==> config.mk <==
export PLATFORM = asap7
export DESIGN_NAME = im_loader_flat
export DESIGN_NICKNAME = d
export VERILOG_FILES = /design/src/rtl/im_loader_pkg.sv /design/src/rtl/im_loader_if.sv /design/src/rtl/im_word_packer.sv /design/src/rtl/im_loader.sv /design/src/flat_wrapper.sv
export SDC_FILE = /design/constraint.sdc
export NUM_CORES = 1
export LEC_CHECK = 0
export ABC_AREA = 1
export BUFFER_PORTS_ARGS = -buffer_cell BUFx2_ASAP7_75t_R
export CORE_MARGIN = 2
export CORE_UTILIZATION = 50
export CORNER = TC
export DETAILED_ROUTE_END_ITERATION = 8
export HOLD_SLACK_MARGIN = 10.0
export PLACE_DENSITY = 0.73
export SKIP_LAST_GASP = 1
export SYNTH_ARGS = -nofsm -noshare
export SYNTH_HDL_FRONTEND = slang
export SYNTH_SLANG_ARGS = --single-unit
==> constraint.sdc <==
# times in ps, capacitances in fF
create_clock -name clk -period 750 [get_ports clk]
set_clock_uncertainty 5 [all_clocks]
set_input_delay 0 -clock clk [delete_from_list [all_inputs] [get_ports clk]]
set_output_delay 0 -clock clk [all_outputs]
set_load 0.5 [all_outputs]
==> src/rtl/im_loader_pkg.sv <==
// Shared definitions for the instruction-memory loader: FSM encoding and IM geometry.
package im_loader_pkg;

  localparam int IM_AW          = 10;
  localparam int IM_DEPTH_WORDS = 256;

  typedef enum logic [1:0] {
    IDLE  = 2'd0,
    LOAD  = 2'd1,
    WRITE = 2'd2,
    DONE  = 2'd3
  } ld_state_t;

endpackage

==> src/rtl/im_loader_if.sv <==
// Loader bus: host-side control/byte stream plus the IM write port and status.
interface im_loader_if #(parameter int AW = im_loader_pkg::IM_AW);
  logic          start;
  logic [AW:0]   len_words;
  logic          byte_valid;
  logic [7:0]    byte_data;
  logic          byte_ready;
  logic          im_we;
  logic [AW-1:0] im_addr;
  logic [31:0]   im_wdata;
  logic          busy;
  logic          cpu_hold;
  logic          done;
  logic          err;

  modport master (
    output start, len_words, byte_valid, byte_data,
    input  byte_ready, im_we, im_addr, im_wdata, busy, cpu_hold, done, err
  );

  modport slave (
    input  start, len_words, byte_valid, byte_data,
    output byte_ready, im_we, im_addr, im_wdata, busy, cpu_hold, done, err
  );
endinterface

==> src/rtl/im_word_packer.sv <==
// Packs four bytes, MSB first, into a big-endian 32-bit word.
module im_word_packer (
  input  logic        clk,
  input  logic        reset,
  input  logic        clr,
  input  logic        push,
  input  logic [7:0]  din,
  output logic [31:0] word,
  output logic        word_full
);
  logic [1:0] byte_cnt;

  // Asserted in the cycle the fourth byte of a word is being pushed.
  assign word_full = push && (byte_cnt == 2'd3);

  always_ff @(posedge clk or posedge reset) begin
    if (reset) begin
      word     <= '0;
      byte_cnt <= '0;
    end else if (clr) begin
      byte_cnt <= '0;
    end else if (push) begin
      word     <= {word[23:0], din};
      byte_cnt <= byte_cnt + 2'd1;
    end
  end
endmodule

==> src/rtl/im_loader.sv <==
// Streams a program byte-by-byte into instruction memory, holding the CPU until the load finishes.
module im_loader
  import im_loader_pkg::*;
#(
  parameter int AW          = IM_AW,
  parameter int DEPTH_WORDS = IM_DEPTH_WORDS
) (
  input logic        clk,
  input logic        reset,
  im_loader_if.slave bus
);
  localparam logic [AW:0] MAX_LEN = (AW+1)'(DEPTH_WORDS);
  localparam logic [AW:0] ONE_LEN = (AW+1)'(1);

  ld_state_t     state;
  logic [AW-1:0] addr;
  logic [AW:0]   remaining;
  logic          byte_ready_q, im_we_q, busy_q, done_q, err_q;
  logic          push, clr, word_full;
  logic [31:0]   word;

  assign push = bus.byte_valid && byte_ready_q;
  assign clr  = (state == IDLE) && bus.start;

  im_word_packer u_packer (
    .clk       (clk),
    .reset     (reset),
    .clr       (clr),
    .push      (push),
    .din       (bus.byte_data),
    .word      (word),
    .word_full (word_full)
  );

  always_ff @(posedge clk or posedge reset) begin
    if (reset) begin
      state        <= IDLE;
      addr         <= '0;
      remaining    <= '0;
      byte_ready_q <= 1'b0;
      im_we_q      <= 1'b0;
      busy_q       <= 1'b0;
      done_q       <= 1'b0;
      err_q        <= 1'b0;
    end else begin
      im_we_q <= 1'b0;
      done_q  <= 1'b0;
      err_q   <= 1'b0;
      unique case (state)
        IDLE: begin
          if (bus.start) begin
            if (bus.len_words == '0) begin
              state  <= DONE;
              busy_q <= 1'b1;
              done_q <= 1'b1;
            end else if (bus.len_words > MAX_LEN) begin
              err_q <= 1'b1;
            end else begin
              state        <= LOAD;
              remaining    <= bus.len_words;
              addr         <= '0;
              busy_q       <= 1'b1;
              byte_ready_q <= 1'b1;
            end
          end
        end
        LOAD: begin
          if (word_full) begin
            state        <= WRITE;
            byte_ready_q <= 1'b0;
            im_we_q      <= 1'b1;
          end
        end
        WRITE: begin
          remaining <= remaining - ONE_LEN;
          // Address stays on the last word so it never points past the program.
          if (remaining == ONE_LEN) begin
            state  <= DONE;
            done_q <= 1'b1;
          end else begin
            addr         <= addr + 1'b1;
            state        <= LOAD;
            byte_ready_q <= 1'b1;
          end
        end
        DONE: begin
          state  <= IDLE;
          busy_q <= 1'b0;
        end
      endcase
    end
  end

  assign bus.byte_ready = byte_ready_q;
  assign bus.im_we      = im_we_q;
  assign bus.im_addr    = addr;
  assign bus.im_wdata   = word;
  assign bus.busy       = busy_q;
  assign bus.cpu_hold   = busy_q;
  assign bus.done       = done_q;
  assign bus.err        = err_q;
endmodule

==> src/flat_wrapper.sv <==
// flat-port wrapper written by rule: the top's interface ports become plain ports
module im_loader_flat import im_loader_pkg::*;
#(
  parameter int AW          = IM_AW,
  parameter int DEPTH_WORDS = IM_DEPTH_WORDS
)
  (clk, reset, bus_start, bus_len_words, bus_byte_valid, bus_byte_data, bus_byte_ready, bus_im_we, bus_im_addr, bus_im_wdata, bus_busy, bus_cpu_hold, bus_done, bus_err);
  im_loader_if #(.AW(AW)) bus_i ();
  input logic clk;
  input logic reset;
  input wire logic [$bits(bus_i.start)-1:0] bus_start;
  input wire logic [$bits(bus_i.len_words)-1:0] bus_len_words;
  input wire logic [$bits(bus_i.byte_valid)-1:0] bus_byte_valid;
  input wire logic [$bits(bus_i.byte_data)-1:0] bus_byte_data;
  output wire logic [$bits(bus_i.byte_ready)-1:0] bus_byte_ready;
  output wire logic [$bits(bus_i.im_we)-1:0] bus_im_we;
  output wire logic [$bits(bus_i.im_addr)-1:0] bus_im_addr;
  output wire logic [$bits(bus_i.im_wdata)-1:0] bus_im_wdata;
  output wire logic [$bits(bus_i.busy)-1:0] bus_busy;
  output wire logic [$bits(bus_i.cpu_hold)-1:0] bus_cpu_hold;
  output wire logic [$bits(bus_i.done)-1:0] bus_done;
  output wire logic [$bits(bus_i.err)-1:0] bus_err;
  assign bus_i.start = bus_start;
  assign bus_i.len_words = bus_len_words;
  assign bus_i.byte_valid = bus_byte_valid;
  assign bus_i.byte_data = bus_byte_data;
  assign bus_byte_ready = bus_i.byte_ready;
  assign bus_im_we = bus_i.im_we;
  assign bus_im_addr = bus_i.im_addr;
  assign bus_im_wdata = bus_i.im_wdata;
  assign bus_busy = bus_i.busy;
  assign bus_cpu_hold = bus_i.cpu_hold;
  assign bus_done = bus_i.done;
  assign bus_err = bus_i.err;
  im_loader #(.AW(AW), .DEPTH_WORDS(DEPTH_WORDS)) u_core (.clk(clk), .reset(reset), .bus(bus_i));
endmodule
==> reports/qor.json, run 1 <==
{
  "status": {"value": "complete, no violations"},
  "share_of_cells_above_drive_strength_1": {"value": 0.3644},
  "cts_inserted_buffers": {"value": 9},
  "timing.critical_path.from_type": {"value": "register"},
  "yosys.cell_types.count": {"value": 32},
  "power_per_cell_area": {"value": 6600, "unit": "nW/µm²"},
  "ys_top_cells_by_area": {"value": "DFFASRHQNx1, AO21x1, OAI21x1, AND3x1, INVx1"},
  "clk_root_buffer_cell": {"value": "BUFx2"},
  "final-hold-violation-count": {"value": 0},
  "ios": {"value": 71},
  "cp.required": {"value": 793, "unit": "ps"},
  "tightestPinTransition": {"value": 224.5, "unit": "ps"},
  "globalRouteOverflowTotal": {"value": 0},
  "track_usage": {"value": 0.06968},
  "clock_sink_count": {"value": 62},
  "ant_nets": {"value": 0},
  "wire_length_of_the_first_global_routing_pass": {"value": 1817, "unit": "µm"},
  "postSynthRegisterBits": {"value": 62},
  "dr_total_vias": {"value": 3985},
  "synth_seq_area_share": {"value": 0.4533},
  "clockBufferDepth": {"value": 2},
  "drc_errors": {"value": 0},
  "fill_cells": {"value": 562},
  "setup_repair_after_global_routing_missed_its_margin": {"value": "no"},
  "worst_setup_hold_path_clk_slew": {"value": 33, "unit": "ps"},
  "max_freq": {"value": 2.530, "unit": "GHz"},
  "final_report_max_slew_violation_count": {"value": 0},
  "num_antenna_cells": {"value": 0},
  "post_synth_instance_area": {"value": 51.85, "unit": "µm²"},
  "worstHoldPathType": {"value": "primary input to async pin"},
  "place.port_buffers": {"value": 70},
  "m2Wirelength": {"value": 408, "unit": "µm"},
  "firstDrtPassIters": {"value": 2},
  "die_boundary_width": {"value": 14.18, "unit": "µm"},
  "ir_drop_worst_vdd": {"value": 2.122, "unit": "mV"},
  "synth.yosys.warnings": {"value": 1},
  "layout_common_cells": {"value": "BUFx2, INVx1, DFFASRHQNx1, TIEHIx1, AO21x1"},
  "postSynthCellCount": {"value": 382},
  "total_leakage_power": {"value": 47.31, "unit": "nW"},
  "post-route-min-period": {"value": 395.3, "unit": "ps"},
  "post_cts_resized": {"value": 0},
  "worst_ep_arrival_time": {"value": 438, "unit": "ps"},
  "syn2layout_area_growth": {"value": 29.61, "unit": "%"},
  "timing.max_slew.rel_slack": {"value": 0.2985},
  "wire_per_inst": {"value": 1.669, "unit": "µm"},
  "totalNegativeSetupSlack": {"value": 0, "unit": "ps"},
  "htreeDepth": {"value": 3},
  "detailed_routed_wire_length_on_m3": {"value": 557, "unit": "µm"},
  "cp-startpoint": {"value": "u_core.state[1]"},
  "detailed_place.area": {"value": 60.20, "unit": "µm²"},
  "tritoncts": {"value": "built"},
  "post_synth.cell_area_avg": {"value": 0.1357, "unit": "µm²"},
  "row_cnt": {"value": 37},
  "min_period_over_period": {"value": 0.5271},
  "floorplan.die.height": {"value": 14.18, "unit": "µm"},
  "synth_top_cell_by_area": {"value": "DFFASRHQNx1"},
  "fp.coreArea": {"value": 100.9, "unit": "µm²"},
  "dp_hpwl": {"value": 769.8, "unit": "µm"},
  "gp_congestion": {"value": 0.5455},
  "layout.nets": {"value": 608},
  "number_of_global_route_vias_before_repair": {"value": 3764},
  "worst_setup_path_end_kind": {"value": "register"},
  "detail_route.iter0.violations": {"value": 88},
  "netlist.area_leader.share": {"value": 0.4533},
  "grt_max_degree": {"value": 63},
  "critical_path_class": {"value": "register to register"},
  "postRouteWirelength": {"value": 1108, "unit": "µm"},
  "p_total": {"value": 0.0004435, "unit": "W"},
  "final_standard_cell_area_without_fillers": {"value": 67.20, "unit": "µm²"},
  "postCtsSetupRepairBufs": {"value": 0},
  "timing.final.setup_violations": {"value": 0},
  "crit_fanout": {"value": 37},
  "starting_utilization_of_the_core_area": {"value": 0.5139},
  "wire_length_on_m4": {"value": 98, "unit": "µm"},
  "route.detailed.vias_per_inst": {"value": 6.002},
  "clk-insertion-delay-late": {"value": 63, "unit": "ps"},
  "dieArea": {"value": 201.1, "unit": "µm²"},
  "r2r_path_start": {"value": "u_core.state[1]"},
  "max_cap_violations": {"value": 0},
  "mostFrequentLayoutCell": {"value": "BUFx2"}
}
[cell usage after synthesis]
library cell   n
INVx3          1
NAND2x1       19
INVx1         70
AO32x1         1
INVx2          5
OA21x2         6
AO22x1         1
OAI21x1       35
BUFx8          1
AND3x1        35
NAND3x1        2
XOR2x2         4
NOR3x1         2
AND2x2        15
XNOR2x2        1
AOI211x1       1
AND2x4         1
OAI22x1        1
BUFx2         11
AND4x1         3
TIEHIx1        1
BUFx6f         3
AO21x1        51
NOR2x2         9
AOI21x1        7
DFFASRHQNx1   62
INVx4          1
NOR2x1        16
BUFx12f        1
NAND2x2        8
AOI22x1        1
OR3x1          7
[through the flow]
step	utilization	hold slack, ps	setup slack (ps)	instances
2_1_floorplan	-	2.926	471.9	443
3_3_place_gp	0.5968	26.50	379.8	572
3_5_place_dp	0.5968	28.03	377.6	572
4_1_cts	0.6654	10.83	360.2	663
5_1_grt	0.6661	11.70	342.9	664
6_report	0.6661	11.49	354.7	664
[cell families after synthesis]
| group | Yosys count | share of synthesized area |
|---|---|---|
| compound gates | 104 | 0.2061 |
| other cells | 1 | 0.0008436 |
| xor+xnor | 5 | 0.01547 |
| buf+inv | 93 | 0.1001 |
| flops | 62 | 0.4533 |
| simple gates | 117 | 0.2241 |
[sequential cells by signal (all words and copies together) (netlist names)]
| name | cells |
|---|---|
| u_core.bus.err | 1 |
| u_core.state | 2 |
| u_core.bus.im_we | 1 |
| u_core.bus.byte_ready | 1 |
| u_core.bus.busy | 1 |
| u_core.bus.done | 1 |
| u_core.u_packer.word | 32 |
| u_core.u_packer.byte_cnt | 2 |
| u_core.bus.im_addr | 10 |
| u_core.remaining | 11 |
[cell type report]
| cell class | count | area [µm²] | share of cell area |
|---|---|---|---|
| sequential | 62 | 23.50 | 0.3498 |
| multi-input combinational | 226 | 23.11 | 0.3439 |
| timing repair buffer | 147 | 10.73 | 0.1597 |
| inverter | 77 | 3.528 | 0.05251 |
| tie | 62 | 2.712 | 0.04036 |
| tap | 74 | 2.158 | 0.03211 |
| clock buffer | 12 | 1.108 | 0.01649 |
| clock inverter | 4 | 0.3499 | 0.005207 |
[worst paths after layout]
path	to	slack, ps	cells past startpoint
hold / removal	u_core.bus.im_addr[4]	11	5
setup / recovery	u_core.u_packer.word[7]	355	6
min in group clk	u_core.bus.done	14	6
hold reg to reg	u_core.u_packer.word[25]	63	2
max in group asynchronous	u_core.remaining[7]	670	5
setup reg to reg	u_core.u_packer.word[7]	355	6
[routing by layer]
layer	global-route usage	vias up	share of wire
M1	-	1561	-
M2	0.1498	2137	0.37
M3	0.1435	236	0.50
M4	0.02194	51	0.088
M5	0.02410	0	0.039
M6	0	0	0
M7	0	-	0
[power by group]
part | total (W) | leakage [nW] | internal (W) | switching (W)
clock network | 0.0000637 | 1.64 | 0.0000259 | 0.0000378
logic | 0.000228 | 35.9 | 0.000102 | 0.000126
registers | 0.000151 | 9.80 | 0.000130 | 0.0000214
total | 0.000444 | 47.3 | 0.000258 | 0.000185
[timing repair]
action,CTS,global route
hold buffers,75,1
setup endpoints to repair,0,0
hold endpoints to repair,109,1
[worst max-delay path: stages (launching register included)]
cell and delay, ps:
DFFASRHQNx1 88, AND2x4 36, NAND2x2 47, AND2x2 42, INVx1 93, AO21x1 40, BUFx2 19
No activity file was read; power rests on OpenSTA's default activity.
==> run 2, diff against run 1 <==
ABC_AREA = 0   (was 1)
clock period = 409 ps   (was 750 ps; I/O delays follow)
==> run 2 against run 1 <==
  * Sequential power rose by 100%
  * Die area fell by 5.9%
  * Synthesized cell count fell by 10%
  * Non-clock buffer count fell by 2
  * Routed wire length fell by 6.6%
  * First-iteration DRC count rose by 23%
  * Clock power rose by 95%
  * Largest cell class unchanged
  * Largest power group unchanged
  * Setup slack got worse by 280 ps
  * Register-to-register slack got worse by 280 ps
  * Clock-buffer cell count rose by 1
==> reports/qor.json, run 2 <==
{
  "firstDrtPassIters": {"value": 3, "change": "+1"},
  "largest_register": {"value": "u_core.u_packer.word"},
  "critical-path-top-cell-by-count": {"value": "BUFx3"},
  "globalRouteOverflowTotal": {"value": 0, "change": "unchanged"},
  "seqPwrFrac": {"value": 0.400, "change": "+0.059"},
  "cell_internal_pwr": {"value": 0.0004968, "unit": "W", "change": "+93%"},
  "postRouteWirelength": {"value": 1035, "unit": "µm", "change": "-6.6%"},
  "drc_errors": {"value": 0, "change": "unchanged"},
  "cts_inserted_buffers": {"value": 9, "change": "unchanged"},
  "tritoncts": {"value": "built"},
  "timing.max_slew.rel_slack": {"value": 0.1705, "change": "-0.1280"},
  "clk_root_buffer_cell": {"value": "BUFx2"},
  "post-route-min-period": {"value": 336.8, "unit": "ps", "change": "-58.54 ps"},
  "max_freq": {"value": 2.969, "unit": "GHz", "change": "+17%"},
  "netlist.area_leader.share": {"value": 0.4934, "change": "+0.04010"},
  "ir_drop_worst_vdd": {"value": 4.214, "unit": "mV", "change": "+99%"},
  "yosys.cell_types.count": {"value": 35, "change": "+9.4%"},
  "detail_route.iter0.violations": {"value": 108, "change": "+23%"},
  "total_leakage_power": {"value": 47.22, "unit": "nW", "change": "-0.19%"},
  "postCtsSetupRepairBufs": {"value": 0, "change": "unchanged"},
  "num_antenna_cells": {"value": 0, "change": "unchanged"},
  "setup_repair_after_global_routing_missed_its_margin": {"value": "no"},
  "async_set_or_reset_register_ratio_after_synthesis": {"value": 1.000, "change": "unchanged"},
  "wire_length_of_the_first_global_routing_pass": {"value": 1706, "unit": "µm", "change": "-6.1%"},
  "crit_path_max_incr_delay": {"value": 87, "unit": "ps", "change": "-7 ps"},
  "wire_length_on_m4": {"value": 88, "unit": "µm", "change": "-10%"},
  "totalNegativeSetupSlack": {"value": 0, "unit": "ps", "change": "unchanged"},
  "yosys_most_used_dff": {"value": "DFFASRHQNx1"},
  "synth.yosys.warnings": {"value": 1, "change": "unchanged"},
  "dp_hpwl": {"value": 709.2, "unit": "µm", "change": "-7.9%"},
  "starting_utilization_of_the_core_area": {"value": 0.5215, "change": "+0.007526"},
  "post-route-util": {"value": 0.6932, "change": "+0.02708"},
  "post_synth.cell_area_avg": {"value": 0.1393, "unit": "µm²", "change": "+2.6%"},
  "crit_fanout": {"value": 32, "change": "-14%"},
  "m2Wirelength": {"value": 393, "unit": "µm", "change": "-3.7%"},
  "yosysMostFrequentCell": {"value": "INVx1"},
  "timing.critical_path.from_type": {"value": "register"},
  "htreeDepth": {"value": 3, "change": "unchanged"},
  "mostFrequentLayoutCell": {"value": "BUFx2"},
  "clk-insertion-delay-late": {"value": 62, "unit": "ps", "change": "about the same"},
  "place.port_buffers": {"value": 70, "change": "unchanged"},
  "dr_total_vias": {"value": 3820, "change": "-4.1%"},
  "final_report_max_slew_violation_count": {"value": 0, "change": "unchanged"},
  "gp_congestion": {"value": 0.5339, "change": "-2.1%"},
  "worstHoldPathType": {"value": "primary input to async pin"},
  "grt_max_degree": {"value": 63, "change": "unchanged"},
  "ios": {"value": 71, "change": "unchanged"},
  "worstPathCellList": {"value": "INVx1 > BUFx3 > OR3x1 > AND3x1 > BUFx3 > OA21x2 > BUFx2"},
  "wire_per_inst": {"value": 1.675, "unit": "µm", "change": "+0.36%"},
  "tightestPinTransition": {"value": 265.4, "unit": "ps", "change": "+40.96 ps"},
  "worst_ep_arrival_time": {"value": 378, "unit": "ps", "change": "-60 ps"},
  "synthTopCellsByCount": {"value": "INVx1, DFFASRHQNx1, OA21x2, OR2x2, AND3x1"},
  "post_synth_instance_area": {"value": 47.63, "unit": "µm²", "change": "-8.1%"},
  "fp.coreArea": {"value": 91.34, "unit": "µm²", "change": "-9.5%"},
  "worst_setup_path_end_kind": {"value": "register"},
  "layout_common_cells": {"value": "BUFx2, INVx1, DFFASRHQNx1, TIEHIx1"},
  "ant_nets": {"value": 0, "change": "unchanged"},
  "worst_setup_hold_path_clk_slew": {"value": 32, "unit": "ps", "change": "about the same"},
  "clockBufferDepth": {"value": 2, "change": "unchanged"},
  "synth_top_cell_by_area": {"value": "DFFASRHQNx1"},
  "critical_path_class": {"value": "register to register"},
  "number_of_global_route_vias_before_repair": {"value": 3589, "change": "-4.6%"},
  "layout.nets": {"value": 567, "change": "-6.7%"},
  "timing.critical_path.slowest_stage_cell": {"value": "DFFASRHQNx1"},
  "timing.final.setup_violations": {"value": 0, "change": "unchanged"},
  "status": {"value": "complete, no violations"},
  "dieArea": {"value": 189.3, "unit": "µm²", "change": "-5.9%"},
  "cp.required": {"value": 450, "unit": "ps", "change": "-343 ps"},
  "ys_top_cells_by_area": {"value": "DFFASRHQNx1, OA21x2, OR2x2, INVx1, AND3x1"},
  "postSynthCellCount": {"value": 342, "change": "-10%"},
  "detailed_routed_wire_length_on_m3": {"value": 513, "unit": "µm", "change": "-7.9%"},
  "min_period_over_period": {"value": 0.8234, "change": "+0.2963"},
  "postSynthRegisterBits": {"value": 62, "change": "unchanged"},
  "power_frac_comb": {"value": 0.436, "change": "-0.079"},
  "power.switching": {"value": 0.0002610, "unit": "W", "change": "+41%"},
  "final-hold-violation-count": {"value": 0, "change": "unchanged"},
  "clock_power_share": {"value": 0.164, "change": "+0.020"},
  "share_of_cells_above_drive_strength_1": {"value": 0.4617, "change": "+0.09727"},
  "synth_seq_area_share": {"value": 0.4934, "change": "+0.04010"},
  "die_boundary_width": {"value": 13.76, "unit": "µm", "change": "-3.0%"},
  "power_switching_share": {"value": 0.3444, "change": "-0.07359"},
  "row_cnt": {"value": 35, "change": "-5.4%"},
  "power_per_cell_area": {"value": 11970, "unit": "nW/µm²", "change": "+81%"},
  "floorplan.die.height": {"value": 13.76, "unit": "µm", "change": "-3.0%"},
  "max_cap_violations": {"value": 0, "change": "unchanged"},
  "clock_sink_count": {"value": 62, "change": "unchanged"},
  "track_usage": {"value": 0.06683, "change": "-0.002847"},
  "route.detailed.vias_per_inst": {"value": 6.181, "change": "+3.0%"},
  "largest_reg_flops": {"value": 32, "change": "unchanged"},
  "syn2layout_area_growth": {"value": 32.93, "unit": "%"}
}
-- run 2: cell count changes after synthesis, moves of 11 or more --
cell / delta
NAND2x1: -15
OAI21x1: -33
OR2x2: +35
AO21x1: -42
AND3x1: -11
OA21x2: +29
-- run 2: repair_timing --
| action | CTS | global route |
|---|---|---|
| gates resized for setup | 0 | 0 |
| hold buffers | 70 | 0 |
| endpoints found under the hold margin | 91 | 0 |
| endpoints found under the setup margin | 0 | 0 |
-- run 2: metal layers --
metal  global-route usage  vias up  share of wire
M1                      -     1483              -
M2                 0.1509     2063           0.38
M3                 0.1323      228           0.50
M4                0.02009       46          0.085
M5                0.02329        0          0.039
M6                      0        0              0
M7                      0        -              0
-- run 2: cells by family (layout without fill, tap and decap cells) --
kind of cell / after synthesis / after routing / share of synthesized area
flops: 62 / 62 / 0.4934
compound gates: 79 / 79 / 0.1916
simple gates: 117 / 117 / 0.2256
buf+inv: 83 / 228 / 0.08846
other cells: 1 / 62 / 0.0009183
-- run 2: power by group through the flow --
| stage | sequential [W] | clock, W | combinational (W) |
|---|---|---|---|
| floorplan | 0.000303 | 0 | 0.000236 |
| global placement | 0.000308 | 0 | 0.000307 |
| detailed placement | 0.000309 | 0 | 0.000309 |
| CTS | 0.000303 | 0.000127 | 0.000332 |
| global route | 0.000307 | 0.000131 | 0.000352 |
| finish | 0.000303 | 0.000124 | 0.000330 |
-- run 2: layout make-up --
class,instances,area [µm²]
clock inverters,2,0.1458
tie cells,62,2.712
clock buffers,13,1.414
multi-input cells,196,19.87
fillers,502,28.02
flip-flops and latches,62,23.50
inverters,68,2.989
well taps,70,2.041
repair buffers,145,10.64
-- run 2: final timing paths --
| path | start | to | slack, ps | cells after the start |
|---|---|---|---|---|
| max reg2reg | u_core.state[1] | u_core.u_packer.word[0] | 72 | 7 |
| min in group clk | bus_byte_data[7] | u_core.u_packer.word[7] | 17 | 6 |
| min | reset | u_core.u_packer.word[17] | 11 | 3 |
| min reg2reg | u_core.bus.busy | u_core.bus.busy | 54 | 1 |
| max | u_core.state[1] | u_core.u_packer.word[0] | 72 | 7 |
| max in group asynchronous | reset | u_core.u_packer.word[14] | 337 | 3 |
-- run 2: per-stage QoR --
| step | power, W | instance area, µm² | setup slack (ps) | cells | hold slack (ps) |
|---|---|---|---|---|---|
| 4_1_cts | 0.0007617 | 63.32 | 76.49 | 618 | 14.81 |
| 2_1_floorplan | 0.0005386 | 50.30 | 120.7 | 403 | 10.20 |
| 6_report | 0.0007579 | 63.32 | 72.24 | 618 | 11.22 |
| 3_5_place_dp | 0.0006180 | 56.66 | 94.25 | 533 | 34.83 |
| 5_1_grt | 0.0007900 | 63.32 | 62.23 | 618 | 14.25 |
| 3_3_place_gp | 0.0006145 | 56.66 | 98.74 | 533 | 35.26 |
-- run 2: critical path, delay by kind of cell (launching register included) --
kind                   cells  cell delay (ps)
buffers and inverters      4              124
AND/OR/NAND/NOR            2               66
AO/OA/AOI/OAI              1               36
flip-flops                 1               87
